==> src/rtl/mrt_pkg.sv <==
// Shared definitions for the MinRoot datapath.
//   MulLatency  : issue-to-product latency of the field multiplier, in cycles.
//   seq_state_e : state encoding of the square-and-multiply sequencer.
package mrt_pkg;

    localparam int unsigned MulLatency = 3;

    typedef enum logic [2:0] {
        StIdle,
        StLoadX,
        StInit,
        StSqIssue,
        StSqWait,
        StMulIssue,
        StMulWait,
        StDone
    } seq_state_e;

endpackage

==> src/rtl/msb_find.sv <==
// Leading-one detector.
//   vec_i  : input vector.
//   idx_o  : index of the most significant set bit (0 when vec_i is zero).
//   zero_o : high when vec_i has no bit set.
module msb_find #(
    parameter int unsigned Width = 256,
    parameter int unsigned IdxW  = (Width > 1) ? $clog2(Width) : 1
) (
    input  logic [Width-1:0] vec_i,
    output logic [IdxW-1:0]  idx_o,
    output logic             zero_o
);

    // Ascending scan: the last hit is the highest set bit.
    always_comb begin
        idx_o = '0;
        for (int unsigned i = 0; i < Width; i++) begin
            if (vec_i[i]) begin
                idx_o = IdxW'(i);
            end
        end
    end

    assign zero_o = ~|vec_i;

endmodule

==> src/rtl/poly_red_seq.sv <==
// Square-and-multiply sequencer driving the poly_red reduction stage.
// Computes x^e left to right: loads the base into byp, seeds mul with x, then for each
// lower exponent bit squares mul and, if the bit is set, multiplies mul by byp.
//   clk_i, rst_ni    : clock, asynchronous active-low reset.
//   start_i, exp_i   : start request and exponent (sampled in IDLE only).
//   abort_i          : synchronous abort of a running sequence.
//   busy_o, done_o   : sequence active / one-cycle completion pulse.
//   err_o            : qualifies done_o, exponent was zero.
//   mul_start_o      : multiplier issue strobe.
//   mul_opsel_o      : 0 = mul*mul, 1 = mul*byp.
//   sel_x_o, sel_mul_o, adv_mul_o, adv_byp_o : poly_red control pins.
module poly_red_seq #(
    parameter int unsigned ExpBits    = 256,
    parameter int unsigned MulLatency = mrt_pkg::MulLatency
) (
    input  logic               clk_i,
    input  logic               rst_ni,
    input  logic               start_i,
    input  logic [ExpBits-1:0] exp_i,
    input  logic               abort_i,
    output logic               busy_o,
    output logic               done_o,
    output logic               err_o,
    output logic               mul_start_o,
    output logic               mul_opsel_o,
    output logic               sel_x_o,
    output logic               sel_mul_o,
    output logic               adv_mul_o,
    output logic               adv_byp_o
);

    import mrt_pkg::*;

    localparam int unsigned IdxW = (ExpBits > 1) ? $clog2(ExpBits) : 1;
    localparam int unsigned CntW = (MulLatency > 1) ? $clog2(MulLatency) : 1;

    seq_state_e         state_q, state_d;
    logic [ExpBits-1:0] exp_q, exp_d;
    logic [IdxW-1:0]    idx_q, idx_d;
    logic [CntW-1:0]    cnt_q, cnt_d;

    logic busy_q, busy_d;
    logic done_q, done_d;
    logic err_q, err_d;
    logic mul_start_q, mul_start_d;
    logic mul_opsel_q, mul_opsel_d;
    logic sel_x_q, sel_x_d;
    logic sel_mul_q, sel_mul_d;
    logic adv_mul_q, adv_mul_d;
    logic adv_byp_q, adv_byp_d;

    logic [IdxW-1:0] msb_idx;
    logic            exp_zero;
    logic            capture_d;

    msb_find #(
        .Width (ExpBits),
        .IdxW  (IdxW)
    ) u_msb_find (
        .vec_i  (exp_i),
        .idx_o  (msb_idx),
        .zero_o (exp_zero)
    );

    // Next-state logic. idx_q holds m right after start, then the current bit index.
    always_comb begin
        state_d = state_q;
        exp_d   = exp_q;
        idx_d   = idx_q;
        cnt_d   = cnt_q;

        unique case (state_q)
            StIdle: begin
                if (start_i) begin
                    exp_d   = exp_i;
                    idx_d   = msb_idx;
                    state_d = exp_zero ? StDone : StLoadX;
                end
            end
            StLoadX: state_d = StInit;
            StInit: begin
                if (idx_q == '0) begin
                    state_d = StDone;
                end else begin
                    idx_d   = idx_q - 1'b1;
                    state_d = StSqIssue;
                end
            end
            StSqIssue: begin
                cnt_d   = CntW'(MulLatency - 1);
                state_d = StSqWait;
            end
            StSqWait: begin
                if (cnt_q != '0) begin
                    cnt_d = cnt_q - 1'b1;
                end else if (exp_q[idx_q]) begin
                    state_d = StMulIssue;
                end else if (idx_q == '0) begin
                    state_d = StDone;
                end else begin
                    idx_d   = idx_q - 1'b1;
                    state_d = StSqIssue;
                end
            end
            StMulIssue: begin
                cnt_d   = CntW'(MulLatency - 1);
                state_d = StMulWait;
            end
            StMulWait: begin
                if (cnt_q != '0) begin
                    cnt_d = cnt_q - 1'b1;
                end else if (idx_q == '0) begin
                    state_d = StDone;
                end else begin
                    idx_d   = idx_q - 1'b1;
                    state_d = StSqIssue;
                end
            end
            StDone:  state_d = StIdle;
            default: state_d = StIdle;
        endcase

        if (abort_i && (state_q != StIdle)) begin
            state_d = StIdle;
        end
    end

    // Outputs are decoded from the next state so they line up with state_q after the edge.
    always_comb begin
        capture_d   = ((state_d == StSqWait) || (state_d == StMulWait)) && (cnt_d == '0);
        busy_d      = (state_d != StIdle);
        done_d      = (state_d == StDone);
        err_d       = (state_q == StIdle) && (state_d == StDone);
        mul_start_d = (state_d == StSqIssue) || (state_d == StMulIssue);
        mul_opsel_d = (state_d == StMulIssue) || (state_d == StMulWait);
        sel_x_d     = (state_d == StLoadX);
        adv_byp_d   = (state_d == StLoadX);
        sel_mul_d   = capture_d;
        adv_mul_d   = capture_d || (state_d == StInit);
    end

    always_ff @(posedge clk_i or negedge rst_ni) begin
        if (!rst_ni) begin
            state_q     <= StIdle;
            exp_q       <= '0;
            idx_q       <= '0;
            cnt_q       <= '0;
            busy_q      <= 1'b0;
            done_q      <= 1'b0;
            err_q       <= 1'b0;
            mul_start_q <= 1'b0;
            mul_opsel_q <= 1'b0;
            sel_x_q     <= 1'b0;
            sel_mul_q   <= 1'b0;
            adv_mul_q   <= 1'b0;
            adv_byp_q   <= 1'b0;
        end else begin
            state_q     <= state_d;
            exp_q       <= exp_d;
            idx_q       <= idx_d;
            cnt_q       <= cnt_d;
            busy_q      <= busy_d;
            done_q      <= done_d;
            err_q       <= err_d;
            mul_start_q <= mul_start_d;
            mul_opsel_q <= mul_opsel_d;
            sel_x_q     <= sel_x_d;
            sel_mul_q   <= sel_mul_d;
            adv_mul_q   <= adv_mul_d;
            adv_byp_q   <= adv_byp_d;
        end
    end

    assign busy_o      = busy_q;
    assign done_o      = done_q;
    assign err_o       = err_q;
    assign mul_start_o = mul_start_q;
    assign mul_opsel_o = mul_opsel_q;
    assign sel_x_o     = sel_x_q;
    assign sel_mul_o   = sel_mul_q;
    assign adv_byp_o   = adv_byp_q;
    // An abort arriving in a capture cycle must keep the accumulator untouched, so the
    // already-registered strobe is squashed combinationally.
    assign adv_mul_o   = adv_mul_q & ~abort_i;

endmodule

==> config.mk <==
export PLATFORM = ihp-sg13g2
export DESIGN_NAME = poly_red_seq
export DESIGN_NICKNAME = d
export VERILOG_FILES = /design/src/rtl/mrt_pkg.sv /design/src/rtl/msb_find.sv /design/src/rtl/poly_red_seq.sv
export SDC_FILE = /design/constraint.sdc
export NUM_CORES = 1
export LEC_CHECK = 0
export BUFFER_PORTS_ARGS = -buffer_cell sg13g2_buf_4
export CORE_ASPECT_RATIO = 1.4
export CORE_MARGIN = 25
export CORE_UTILIZATION = 51
export CTS_CLUSTER_SIZE = 5
export DETAILED_ROUTE_END_ITERATION = 8
export PLACE_DENSITY_LB_ADDON = 0.1
export SLEW_MARGIN = 10
export SYNTH_ARGS = -nofsm -noshare
export SYNTH_HDL_FRONTEND = slang
export SYNTH_SLANG_ARGS = --single-unit
==> constraint.sdc <==
create_clock -name clk_i -period 1.9 [get_ports clk_i]
set_input_delay 0.38 -clock clk_i [delete_from_list [all_inputs] [get_ports clk_i]]
set_output_delay 0.38 -clock clk_i [all_outputs]
set_load 0.02 [all_outputs]
==> Yosys cells after proc, flatten, opt, wreduce, memory -nomap -nowiden <==
Index checks and enable logic that the tools add are counted.
{ "word_totals": {"reg_bits": 277, "input_bits": 260, "out_inout_bits": 9, "wordCells": 327} }
{ "op_classes": {"add_sub_neg": 2, "magnitude_cmp": 1, "eq_ne": 18, "mux": 273, "n_bitwise": 2, "reduce_logical": 19} }
{ "ops": {"columns": ["cell", "n"], "rows": [
  ["$mux 8", 133],
  ["$mux 7", 64],
  ["$reduce_or 256->1", 1],
  ["$mux 6", 32],
  ["$mux 5", 16],
  ["$mux 3", 11],
  ["$mux 4", 8],
  ["$pmux 8 s4", 1],
  ["$eq 3x3->1 const B", 8],
  ["$pmux 3 s8", 1],
  ["$eq 3x2->1 const B", 4],
  ["$lt 8x9->1 const B", 1],
  ["$bmux 1 s8", 1],
  ["$logic_not 8->1", 1],
  ["$ne 2x2->1 const B", 4],
  ["$sub 8x1->8 const B", 1],
  ["$eq 3x1->1 const B", 2],
  ["$mux 2", 3],
  ["$reduce_bool 3->1", 2],
  ["$reduce_and 5->1", 1],
  ["$logic_or 1x1->1", 4],
  ["$pmux 2 s2", 1],
  ["$reduce_bool 4->1", 1],
  ["$reduce_or 2->1", 2],
  ["other kinds (9)", 12]
]} }

==> Longest topological paths before layout <==
Gate-level depths: netlist of run 1.
{ "depth": {"ltp_word": 257, "mapped_depth": 14, "mapped_depth_nobuf": 10} }

==> Cells and area by module <==
Synthesis of run 1 repeated with hierarchy kept, for this count alone.
{ "hier_totals": {"hier_cells": 1645, "area_unflattened_um2": 30314.3} }
{ "by_module_without_submodules": {"columns": ["mod", "n_inst", "cells_per_inst", "area_per_inst_um2", "seq_area_each_um2"], "rows": [
  ["poly_red_seq", 1, 961, 23998.5, 13569.9],
  ["msb_find", 1, 684, 6315.8, 0.0]
]} }

==> Least setup slack after synthesis of run 1 <==
Ideal clock, no wire load.
{ "synth_path": {"path_type": "reg-to-reg", "start": "register idx_q[2]", "end": "register adv_mul_q", "setup_ps": 122, "t_arrival_ps": 1610, "t_required_ps": 1778, "path_slack_ps": 168, "stages_incl_launch_ff": 13, "cell_sequence": "dfrbpq_1 -> buf_16 -> buf_8 -> mux4_1 -> mux2_1 -> mux4_1 -> and2_1 -> o21ai_1 -> buf_2 -> nand3_1 -> buf_4 -> a21oi_2 -> mux2_1"} }
{ "synth_between": {"elab_chain_cells": 10, "elab_cells_between_ends": 15, "cone_classes": "eq/ne: 3; mux: 8; reduce/logical: 4"} }
{ "synth_lines": {"columns": ["item", "line_no", "rtl"], "rows": [
  ["from (decl)", "poly_red_seq.sv:39", "logic [IdxW-1:0] idx_q, idx_d;"],
  ["from (signal assigned)", "poly_red_seq.sv:160", "idx_q <= idx_d;"],
  ["$bmux 1 s8 / $logic_not 8->1 (equally long branches)", null, null],
  ["$mux 1 (implied by the code) / $mux 3 (equally long branches)", null, null],
  ["$mux 3", "poly_red_seq.sv:96", "end else if (exp_q[idx_q]) begin"],
  ["$mux 3", "poly_red_seq.sv:94", "if (cnt_q != '0) begin"],
  ["$pmux 3 s8 *", "poly_red_seq.sv:72", "unique case (state_q)"],
  ["$mux 3 *", "poly_red_seq.sv:123", "if (abort_i && (state_q != StIdle)) begin"],
  ["$eq 3x3->1", "poly_red_seq.sv:130", "capture_d = ((state_d == StSqWait) || (state_d == StMulWait)) && (cnt_d == '0);"],
  ["$logic_or 1x1->1", "poly_red_seq.sv:130", null],
  ["$logic_and 1x1->1", "poly_red_seq.sv:130", null],
  ["$logic_or 1x1->1 *", "poly_red_seq.sv:139", "adv_mul_d = capture_d || (state_d == StInit);"],
  ["via adv_mul_d", "poly_red_seq.sv:49", "logic adv_mul_q, adv_mul_d;"],
  ["to (signal assigned)", "poly_red_seq.sv:169", "adv_mul_q <= adv_mul_d;"],
  ["to (decl)", "poly_red_seq.sv:49", null]
]} }
The timed path passes the listed nets; every way through them passes the cells marked *. The select of a mux whose other input is x is not followed.
A chain may end at the register's enable or synchronous reset.

==> Worst setup path after layout of run 1 <==
{ "layout_path": {"start": "register idx_q[0]", "end": "register idx_q[2]"} }
{ "layout_between": {"elab_chain_cells": 5, "elab_cells_between_ends": 11, "cone_classes": "add/sub: 1; eq/ne: 1; mux: 7; reduce/logical: 2"} }
{ "layout_lines": {"columns": ["item"], "rows": [
  ["branches (longest 5 deep; another with $bmux 1 s8)"]
]} }
Parallel ways; which one is timed is not known. The select of a mux whose other input is x is not followed.

==> results.yml, run 1 <==
die:
  core_mm2: 0.05957
  boundaryPins: 269
  dieArea_mm2: 0.08818
  fp-row-count: 76
  die_w_um: 258.2
  die_height_um: 341.5
  num_tap_cells: 0
  initial_utilization_pct: 51.96
clock_network:
  htreeDepth: 3
  holdBufCountCts: 0
  clock-sinks: 277
  insertion_delay_ps: 280
  cts_tree: "built"
  cts_buffers: 65
  clk_pin_slew_ps: 20
  cts_root_buf: "buf_16"
  cts_buffer_depth: 3
route:
  ant_nets: 0
  drc: 0
  wl_per_cell_um: 36.31
  drt_iter0_drc: 1085
  via_per_inst: 6.751
  first_pass_iters: 5
  routed_wl_mm: 80.75
  vias: 15020
sta:
  fin_tns_setup_ps: -1858
  fmax_mhz: 485.4
  drv_slew: 0
  drv_fanout: 0
  holdWs_ps: 282.2
  setup_violations: 17
  clock_skew_ps: 9.957
  fin_crit_sh_pct: 108.4
  slew_headroom_pct: 83.55
  tightest_slew_ps: 412.5
  period_needed_ps: 2060
  rsz0062_at_grt: "true"
  finalHoldViolCount: 0
  setup_ws_ps: -160.3
outcome:
  violations: "setup timing"
  status: "finished, violations left"
pwr:
  p_leak_nw: 1581
  ir_drop_mv: 13.69
  powerDensity_mw_per_mm2: 716.4
setup_path:
  slowest_stage: "mux4_1"
  cp_num_buf_inv: 2
  crit_cells: 11
  required_ps: 2040
  crit_path_cell_trace: "buf_8 > mux4_1 > mux2_1 > a21o_1 > a221oi_1 > o21ai_1 > o21ai_1 > buf_2 > nand3_1 > nand3b_1 > a22oi_1"
  crit_arrival_ps: 2200
  critical_path_class: "reg -> reg"
  end_kind: "register"
  crit_family: "compound AO/OA/AOI/OAI gates"
  max_stage_delay_ps: 250
  critPathMaxFanout: 6
  rr_worst_depth: 11
  cp-start-kind: "register"
  crit_top_cell: "o21ai_1"
placement:
  numPortBuffers: 268
  dp_hpwl_mm: 67.53
  gp_congestion: 0.5676
  post-place-ws_ps: -626.2
  placed_area_mm2: 0.03604
hold_path:
  min_path_type: "reg -> reg"
  hold_depth: 2
global_routing:
  grtUsageTotal_pct: 11.92
  grt_pass1_vias: 15770
  gr-total-overflow: 0
  grt_pass1_wl_mm: 119.3
  antenna_found_initial: 0
  grt_max_degree: 9
yosys:
  ys_seq_area_share_pct: 43.84
  synth_warnings: 1
  synthesis.nets: 1979
  ys_seq_elements: 277
  syn_avg_cell_area_um2: 18.01
  synth_flop_cell: "dfrbpq_1"
  netlist_instances: 1719
  ys_types: 37
  synth.cell_area_mm2: 0.03095
finish:
  nFillCells: 2869
  final_cell_mix: "buf_4 (279), dfrbpq_1 (274), buf_1 (248), mux2_1 (227), o21ai_1 (155)"
  nets: 2485
  multi_input_area_mm2: 0.01524
  fin_area_mm2: 0.03940
  final_common_cell: "buf_4"
  syn2layout_area_growth_pct: 27.27
  final_util_pct: 66.13
  num_antenna_cells: 0
  drive_gt1_share_pct: 22.75
  register_area_mm2: 0.01358
flow_run:
  maxCapViolCount: 0
-- layer usage --
| metal | part of all wire (%) | vias to the layer above | wire length, um | track usage (%) |
|---|---|---|---|---|
| Metal5 | 0.015 | - | 12 | 0 |
| Metal4 | 4.8 | 4 | 3862 | 0.6389 |
| Metal3 | 42 | 485 | 34110 | 17.81 |
| Metal2 | 53 | 7028 | 42770 | 30.47 |
| Metal1 | - | 7498 | - | - |
-- cell usage after synthesis (all sizes together) (7+ instances only) --
cell type  instances  area [um2]
a21o              11       139.7
a21oi             88       809.2
a221oi            16       232.2
a22oi             19       206.1
and2              19       172.4
and3               7       88.91
buf              177        1876
dfrbpq           277       13570
inv               76       426.4
mux2             227        4119
mux4              61        2324
nand2            109       802.0
nand2b            32       290.3
nand3             30       272.2
nand3b            13       165.1
nand4             29       315.7
nor2             115       845.5
nor2b             39       372.0
nor3              69       655.0
nor4              99        1317
o21ai            155        1406
or2               33       299.4
or3                7       88.91
-- kinds of logic after synthesis --
logic type / share of synthesized area (%)
AO/OA/AOI/OAI: 9.025
AND/OR/NAND/NOR: 18.88
flip-flops: 43.84
multiplexers: 20.82
buffers and inverters: 7.439
-- report_power, final --
| group | total (W) | internal (W) | switching [W] |
|---|---|---|---|
| registers | 0.0129 | 0.0118 | 0.00111 |
| logic | 0.00826 | 0.00493 | 0.00333 |
| clock network | 0.00707 | 0.00499 | 0.00207 |
-- flip-flops by register name, indices dropped and copies added (netlist names) --
name         cells
adv_mul_q        1
err_o            1
adv_byp_o        1
busy_o           1
idx_q            8
cnt_q            2
sel_mul_o        1
mul_start_o      1
exp_q          256
state_q          3
mul_opsel_o      1
done_o           1
-- metrics by stage --
step	power (W)	cells
CTS	0.02809	2222
floorplan	0.01839	1719
detailed placement	0.02077	2153
global route	0.02922	2224
global placement	0.02061	2153
finish	0.02822	2224
-- worst min-delay path, cell delays in order, from the launching register on --
cell and delay [ps]:
dfrbpq_1 170, nand2_1 40, o21ai_1 40
-- final cells by class --
cell class	instances	area share [%]
Multi-Input combinational cell	1189	38.68
Sequential cell	277	34.46
Timing Repair Buffer	616	18.22
Clock buffer	66	7.544
Inverter	76	1.096
-- final timing paths --
| path | slack [ps] | startpoint | end |
|---|---|---|---|
| hold / removal | 280 | exp_q[148] | exp_q[148] |
| setup / recovery | -160 | idx_q[0] | idx_q[2] |
| min in group asynchronous | 340 | rst_ni | exp_q[110] |
| setup reg to reg | -160 | idx_q[0] | idx_q[2] |
| hold reg to reg | 280 | exp_q[148] | exp_q[148] |
| max in group asynchronous | 930 | rst_ni | exp_q[28] |
-- timing repair --
| item | in CTS | in global routing |
|---|---|---|
| gates resized for setup | 46 | 15 |
| setup endpoints to repair | 17 | 17 |
| setup buffers | 13 | 8 |
| pin swaps | 37 | 13 |
(Power assumes the default switching activity.)
==> run 2: changes to the inputs <==
--- a/config.mk
+++ b/config.mk
@@ -11,7 +11,7 @@
 export CORE_UTILIZATION = 51
 export CTS_CLUSTER_SIZE = 5
 export DETAILED_ROUTE_END_ITERATION = 8
-export PLACE_DENSITY_LB_ADDON = 0.1
+export PLACE_DENSITY = 0.76
 export SLEW_MARGIN = 10
 export SYNTH_ARGS = -nofsm -noshare
 export SYNTH_HDL_FRONTEND = slang
==> results.yml, run 2 (synthesized netlist as in run 1, its figures left out) <==
finish:
  largest_reg_flops: 256
  final_common_cell: "buf_4"
  drive_gt1_share_pct: 21.20
  regMostFlops: "exp_q"
  final_cell_mix: "buf_4 (282), dfrbpq_1 (274), buf_1 (266), mux2_1 (227), o21ai_1 (155)"
  num_antenna_cells: 0
  syn2layout_area_growth_pct: 27.10
  nets: 2483
  largestRegisters: "exp_q x256, idx_q x8, state_q x3"
  final_util_pct: 66.05
pwr:
  ir_drop_mv: 11.49
  power_w: 0.02851
  p_leak_nw: 1615
  powerDensity_mw_per_mm2: 724.7
clock_network:
  cts_buffer_depth: 3
  clock-sinks: 277
  holdBufCountCts: 0
  insertion_delay_ps: 280
  cts_tree: "built"
  htreeDepth: 3
  cts_root_buf: "buf_16"
  clk_pin_slew_ps: 20
  cts_buffers: 65
setup_path:
  r2r_slack_ps: -140
  cp-start-kind: "register"
  critical_path_class: "reg -> reg"
  required_ps: 2050
  crit_arrival_ps: 2190
  rr_worst_depth: 14
  r2r-start: "idx_q[1]"
  critPathMaxFanout: 7
  end_kind: "register"
  r2r-end: "mul_start_o"
route:
  routed_wl_mm: 81.71
  drt_iter0_drc: 1331
  drc: 0
  via_per_inst: 7.108
  wl_per_cell_um: 36.77
  first_pass_iters: 5
  vias: 15790
  ant_nets: 0
hold_path:
  hold_depth: 2
  hold_end: "exp_q[142]"
  min_path_type: "reg -> reg"
  min_from: "exp_q[142]"
sta:
  drv_slew: 0
  slew_headroom_pct: 85.37
  period_needed_ps: 2043
  setup_violations: 17
  finalHoldViolCount: 0
  tightest_slew_ps: 366.7
  fin_tns_setup_ps: -1629
  rsz0062_at_grt: "true"
  holdWs_ps: 283.7
  fin_crit_sh_pct: 107.5
  drv_fanout: 0
  clock_skew_ps: 7.892
  fmax_mhz: 489.4
  setup_ws_ps: -143.2
global_routing:
  grt_max_degree: 9
  grt_pass1_vias: 15760
  gr-total-overflow: 0
  grt_pass1_wl_mm: 120.6
  antenna_found_initial: 0
  grtUsageTotal_pct: 12.03
flow_run:
  maxCapViolCount: 0
die:
  dieArea_mm2: 0.08818
  initial_utilization_pct: 51.96
  num_tap_cells: 0
  die_height_um: 341.5
  fp-row-count: 76
  die_w_um: 258.2
  boundaryPins: 269
  core_mm2: 0.05957
placement:
  dp_hpwl_mm: 67.08
  gp_congestion: 0.5661
  numPortBuffers: 268
outcome:
  status: "finished, violations left"
  violations: "setup timing"
==> run 2: layout make-up <==
cell class	instances	area (um2)
flip-flops and latches	277	13580
clock buffers	66	2972
repair buffers	614	7239
multi-input cells	1189	15130
inverters	76	426.4
fillers	2726	20230
==> run 2: worst max path at each step <==
stage,from,end
final,idx_q[1],mul_start_o
after detailed placement,idx_q[0],mul_opsel_o
after global placement,idx_q[0],mul_opsel_o
after CTS,idx_q[0],adv_mul_q
after global routing,idx_q[1],mul_opsel_o
after floorplan,idx_q[2],adv_mul_q
==> run 2: layer usage <==
layer	share of wire [%]	global-route usage, %	vias up	routed length (um)
Metal1	-	-	7502	-
Metal2	50	30.99	7510	41140
Metal3	42	17.56	764	34060
Metal4	7.8	0.9120	17	6390
Metal5	0.15	0	-	120
==> run 2: where the power goes <==
group	internal, W	switching [W]	total [W]
clock network	0.00499	0.00205	0.00704
registers	0.0118	0.00113	0.0129
logic	0.00506	0.00349	0.00856
==> run 2: critical path, stage by stage (launching register included) <==
cell and delay (ps):
dfrbpq_2 200, buf_4 110, buf_16 90, mux4_1 220
mux4_1 210, nand3b_1 100, nand3_1 110, o21ai_1 80
buf_2 110, o21ai_1 130, nand3_1 160, buf_8 120
buf_4 80, a21o_1 110, a21oi_1 80
==> run 2: timing repair <==
| action | in CTS | in global routing |
|---|---|---|
| pin swaps | 20 | 11 |
| resized for setup | 15 | 8 |
| endpoints found under the hold margin | 0 | 0 |
| setup buffers | 20 | 8 |
| gates cloned | 0 | 0 |
| setup endpoints to repair | 17 | 17 |
==> run 2: per-stage QoR <==
step	worst slack [ps]	cell area (um2)	std cells
floorplan	168.1	30950	1719
global placement	-208.2	35920	2134
detailed placement	-218.9	35920	2134
CTS	-70.72	39220	2215
global route	-236.6	39340	2222
finish	-143.2	39340	2222
==> run 3: changes to the inputs <==
--- a/config.mk
+++ b/config.mk
@@ -6,12 +6,14 @@
 export NUM_CORES = 1
 export LEC_CHECK = 0
 export BUFFER_PORTS_ARGS = -buffer_cell sg13g2_buf_4
+export CELL_PAD_IN_SITES_DETAIL_PLACEMENT = 0
+export CELL_PAD_IN_SITES_GLOBAL_PLACEMENT = 2
 export CORE_ASPECT_RATIO = 1.4
-export CORE_MARGIN = 25
-export CORE_UTILIZATION = 51
+export CORE_MARGIN = 20
+export CORE_UTILIZATION = 36
 export CTS_CLUSTER_SIZE = 5
 export DETAILED_ROUTE_END_ITERATION = 8
-export PLACE_DENSITY = 0.76
+export PLACE_DENSITY_LB_ADDON = 0.1
 export SLEW_MARGIN = 10
 export SYNTH_ARGS = -nofsm -noshare
 export SYNTH_HDL_FRONTEND = slang
==> results.yml, run 3 (synthesized netlist as in run 1, its figures left out) <==
flow_run:
  maxCapViolCount: 0
setup_path:
  crit_path_cell_trace: "buf_8 > buf_8 > buf_16 > mux4_1 > mux2_1 > mux4_1 > and2_1 > buf_1 > nor4_2 > o21ai_1 > buf_2 > buf_1 > nand2b_1 > a221oi_1"
  cp-start-kind: "register"
  critPathMaxFanout: 7
  end_kind: "register"
  critical_path_class: "reg -> reg"
  required_ps: 2040
  r2r-end: "mul_opsel_o"
  cp-endpoint: "mul_opsel_o"
  max_stage_delay_ps: 290
  rr_worst_depth: 14
  crit_start: "idx_q[2]"
  slowest_stage: "mux4_1"
  crit_arrival_ps: 2190
  r2r-start: "idx_q[2]"
  r2r_slack_ps: -150
sta:
  fmax_mhz: 488.4
  finalHoldViolCount: 0
  setup_ws_ps: -147.4
  drv_fanout: 0
  period_needed_ps: 2047
  drv_slew: 0
  tightest_slew_ps: 418.6
  rsz0062_at_grt: "true"
  fin_crit_sh_pct: 107.8
  holdWs_ps: 280.6
  clock_skew_ps: 9.604
  setup_violations: 17
  slew_headroom_pct: 83.31
die:
  dieArea_mm2: 0.1114
  boundaryPins: 269
  die_w_um: 287.8
  num_tap_cells: 0
  core_mm2: 0.08503
  fp-row-count: 91
  initial_utilization_pct: 36.40
  die_height_um: 387.0
hold_path:
  min_path_type: "reg -> reg"
  min_from: "exp_q[196]"
finish:
  final_common_cell: "buf_1"
  final_cell_mix: "buf_1 (429), buf_4 (285), dfrbpq_1 (273), mux2_1 (227), o21ai_1 (155)"
  num_antenna_cells: 0
  largest_reg_flops: 256
  nFillCells: 4906
  nets: 2710
  regMostFlops: "exp_q"
  instances_no_fill: 2449
  syn2layout_area_growth_pct: 33.79
  drive_gt1_share_pct: 22.21
  final_util_pct: 48.70
  largestRegisters: "exp_q x256, idx_q x8, state_q x3"
  fin_area_mm2: 0.04141
placement:
  dp_hpwl_mm: 75.66
  placed_area_mm2: 0.03778
  gp_congestion: 0.5575
  numPortBuffers: 268
  dp.cells: 2361
global_routing:
  antenna_found_initial: 0
  grtUsageTotal_pct: 10.45
  grt_pass1_vias: 16630
  gr-total-overflow: 0
  grt_pass1_wl_mm: 129.9
  grt_max_degree: 9
clock_network:
  clk_pin_slew_ps: 20
  cts_buffers: 65
  holdBufCountCts: 0
  cts_buffer_depth: 3
  cts_root_buf: "buf_16"
  insertion_delay_ps: 290
  clock-sinks: 277
  cts_tree: "built"
  htreeDepth: 3
route:
  via_per_inst: 6.282
  vias: 15390
  drt_iter0_drc: 776
  first_pass_iters: 5
  wl_per_cell_um: 36.55
  drc: 0
  routed_wl_mm: 89.51
  ant_nets: 0
outcome:
  status: "finished, violations left"
  violations: "setup timing"
pwr:
  ir_drop_mv: 10.17
  p_leak_nw: 3046
  powerDensity_mw_per_mm2: 697.1
-- run 3: changes by cell type in the layout (fill, tap and decap cells not counted), moves of 3 or more --
cell     change
a21oi_1      -5
buf_1      +163
a21oi_2      +5
buf_8       +14
buf_4        +3
buf_2       +46
-- run 3: cell type report --
| cell class | instances | area [um2] | share of cell area (%) |
|---|---|---|---|
| multi-input cells | 1189 | 15180 | 36.65 |
| flip-flops and latches | 277 | 13580 | 32.78 |
| repair buffers | 841 | 9259 | 22.36 |
| clock buffers | 66 | 2972 | 7.176 |
| inverters | 76 | 426.4 | 1.030 |
-- run 3: critical path: cells and delay by family, from the launching register on --
kind | cells | cell delay [ps]
simple gates | 3 | 340
flops | 1 | 200
compound gates | 2 | 210
mux | 3 | 640
buf+inv | 6 | 510
-- run 3: layer usage --
metal | share of wire (%) | track usage, % | vias to the layer above | wire [um]
Metal1 | - | - | 7949 | -
Metal2 | 54 | 26.12 | 7213 | 48710
Metal3 | 44 | 16.51 | 223 | 39390
Metal4 | 1.6 | 0.04594 | 0 | 1408
Metal5 | 0 | 0 | - | 0
-- run 3: through the flow --
step	setup TNS (ps)	power, W	setup slack, ps
after floorplan	0	0.01839	168.1
after global placement	-4787	0.02110	-554.9
after detailed placement	-5697	0.02120	-588.6
after CTS	-1243	0.02870	-111.2
after global routing	-3621	0.03000	-255.3
final	-1500	0.02887	-147.4
-- run 3: power breakdown --
group	internal [W]	switching [W]	total (W)
sequential	0.0118	0.00111	0.0129
clock	0.00499	0.00210	0.00709
combinational	0.00532	0.00356	0.00888
total	0.0221	0.00677	0.0289
-- run 3: worst min-delay path by stage --
stage          slack (ps)  depth (start not counted)          to
6_report              280                          2  exp_q[196]
5_1_grt               250                          2  exp_q[121]
4_1_cts               250                          2    exp_q[0]
3_5_place_dp          280                          2  exp_q[126]
3_3_place_gp          270                          2  exp_q[166]
2_1_floorplan         260                          2  exp_q[101]
-- run 3: timing repair --
item                                    4_1_cts  5_1_grt
endpoints found under the hold margin         0        0
endpoints found under the setup margin       17       17
gates resized for setup                      43       19
setup buffers                                16        9
pin swaps                                    25       19
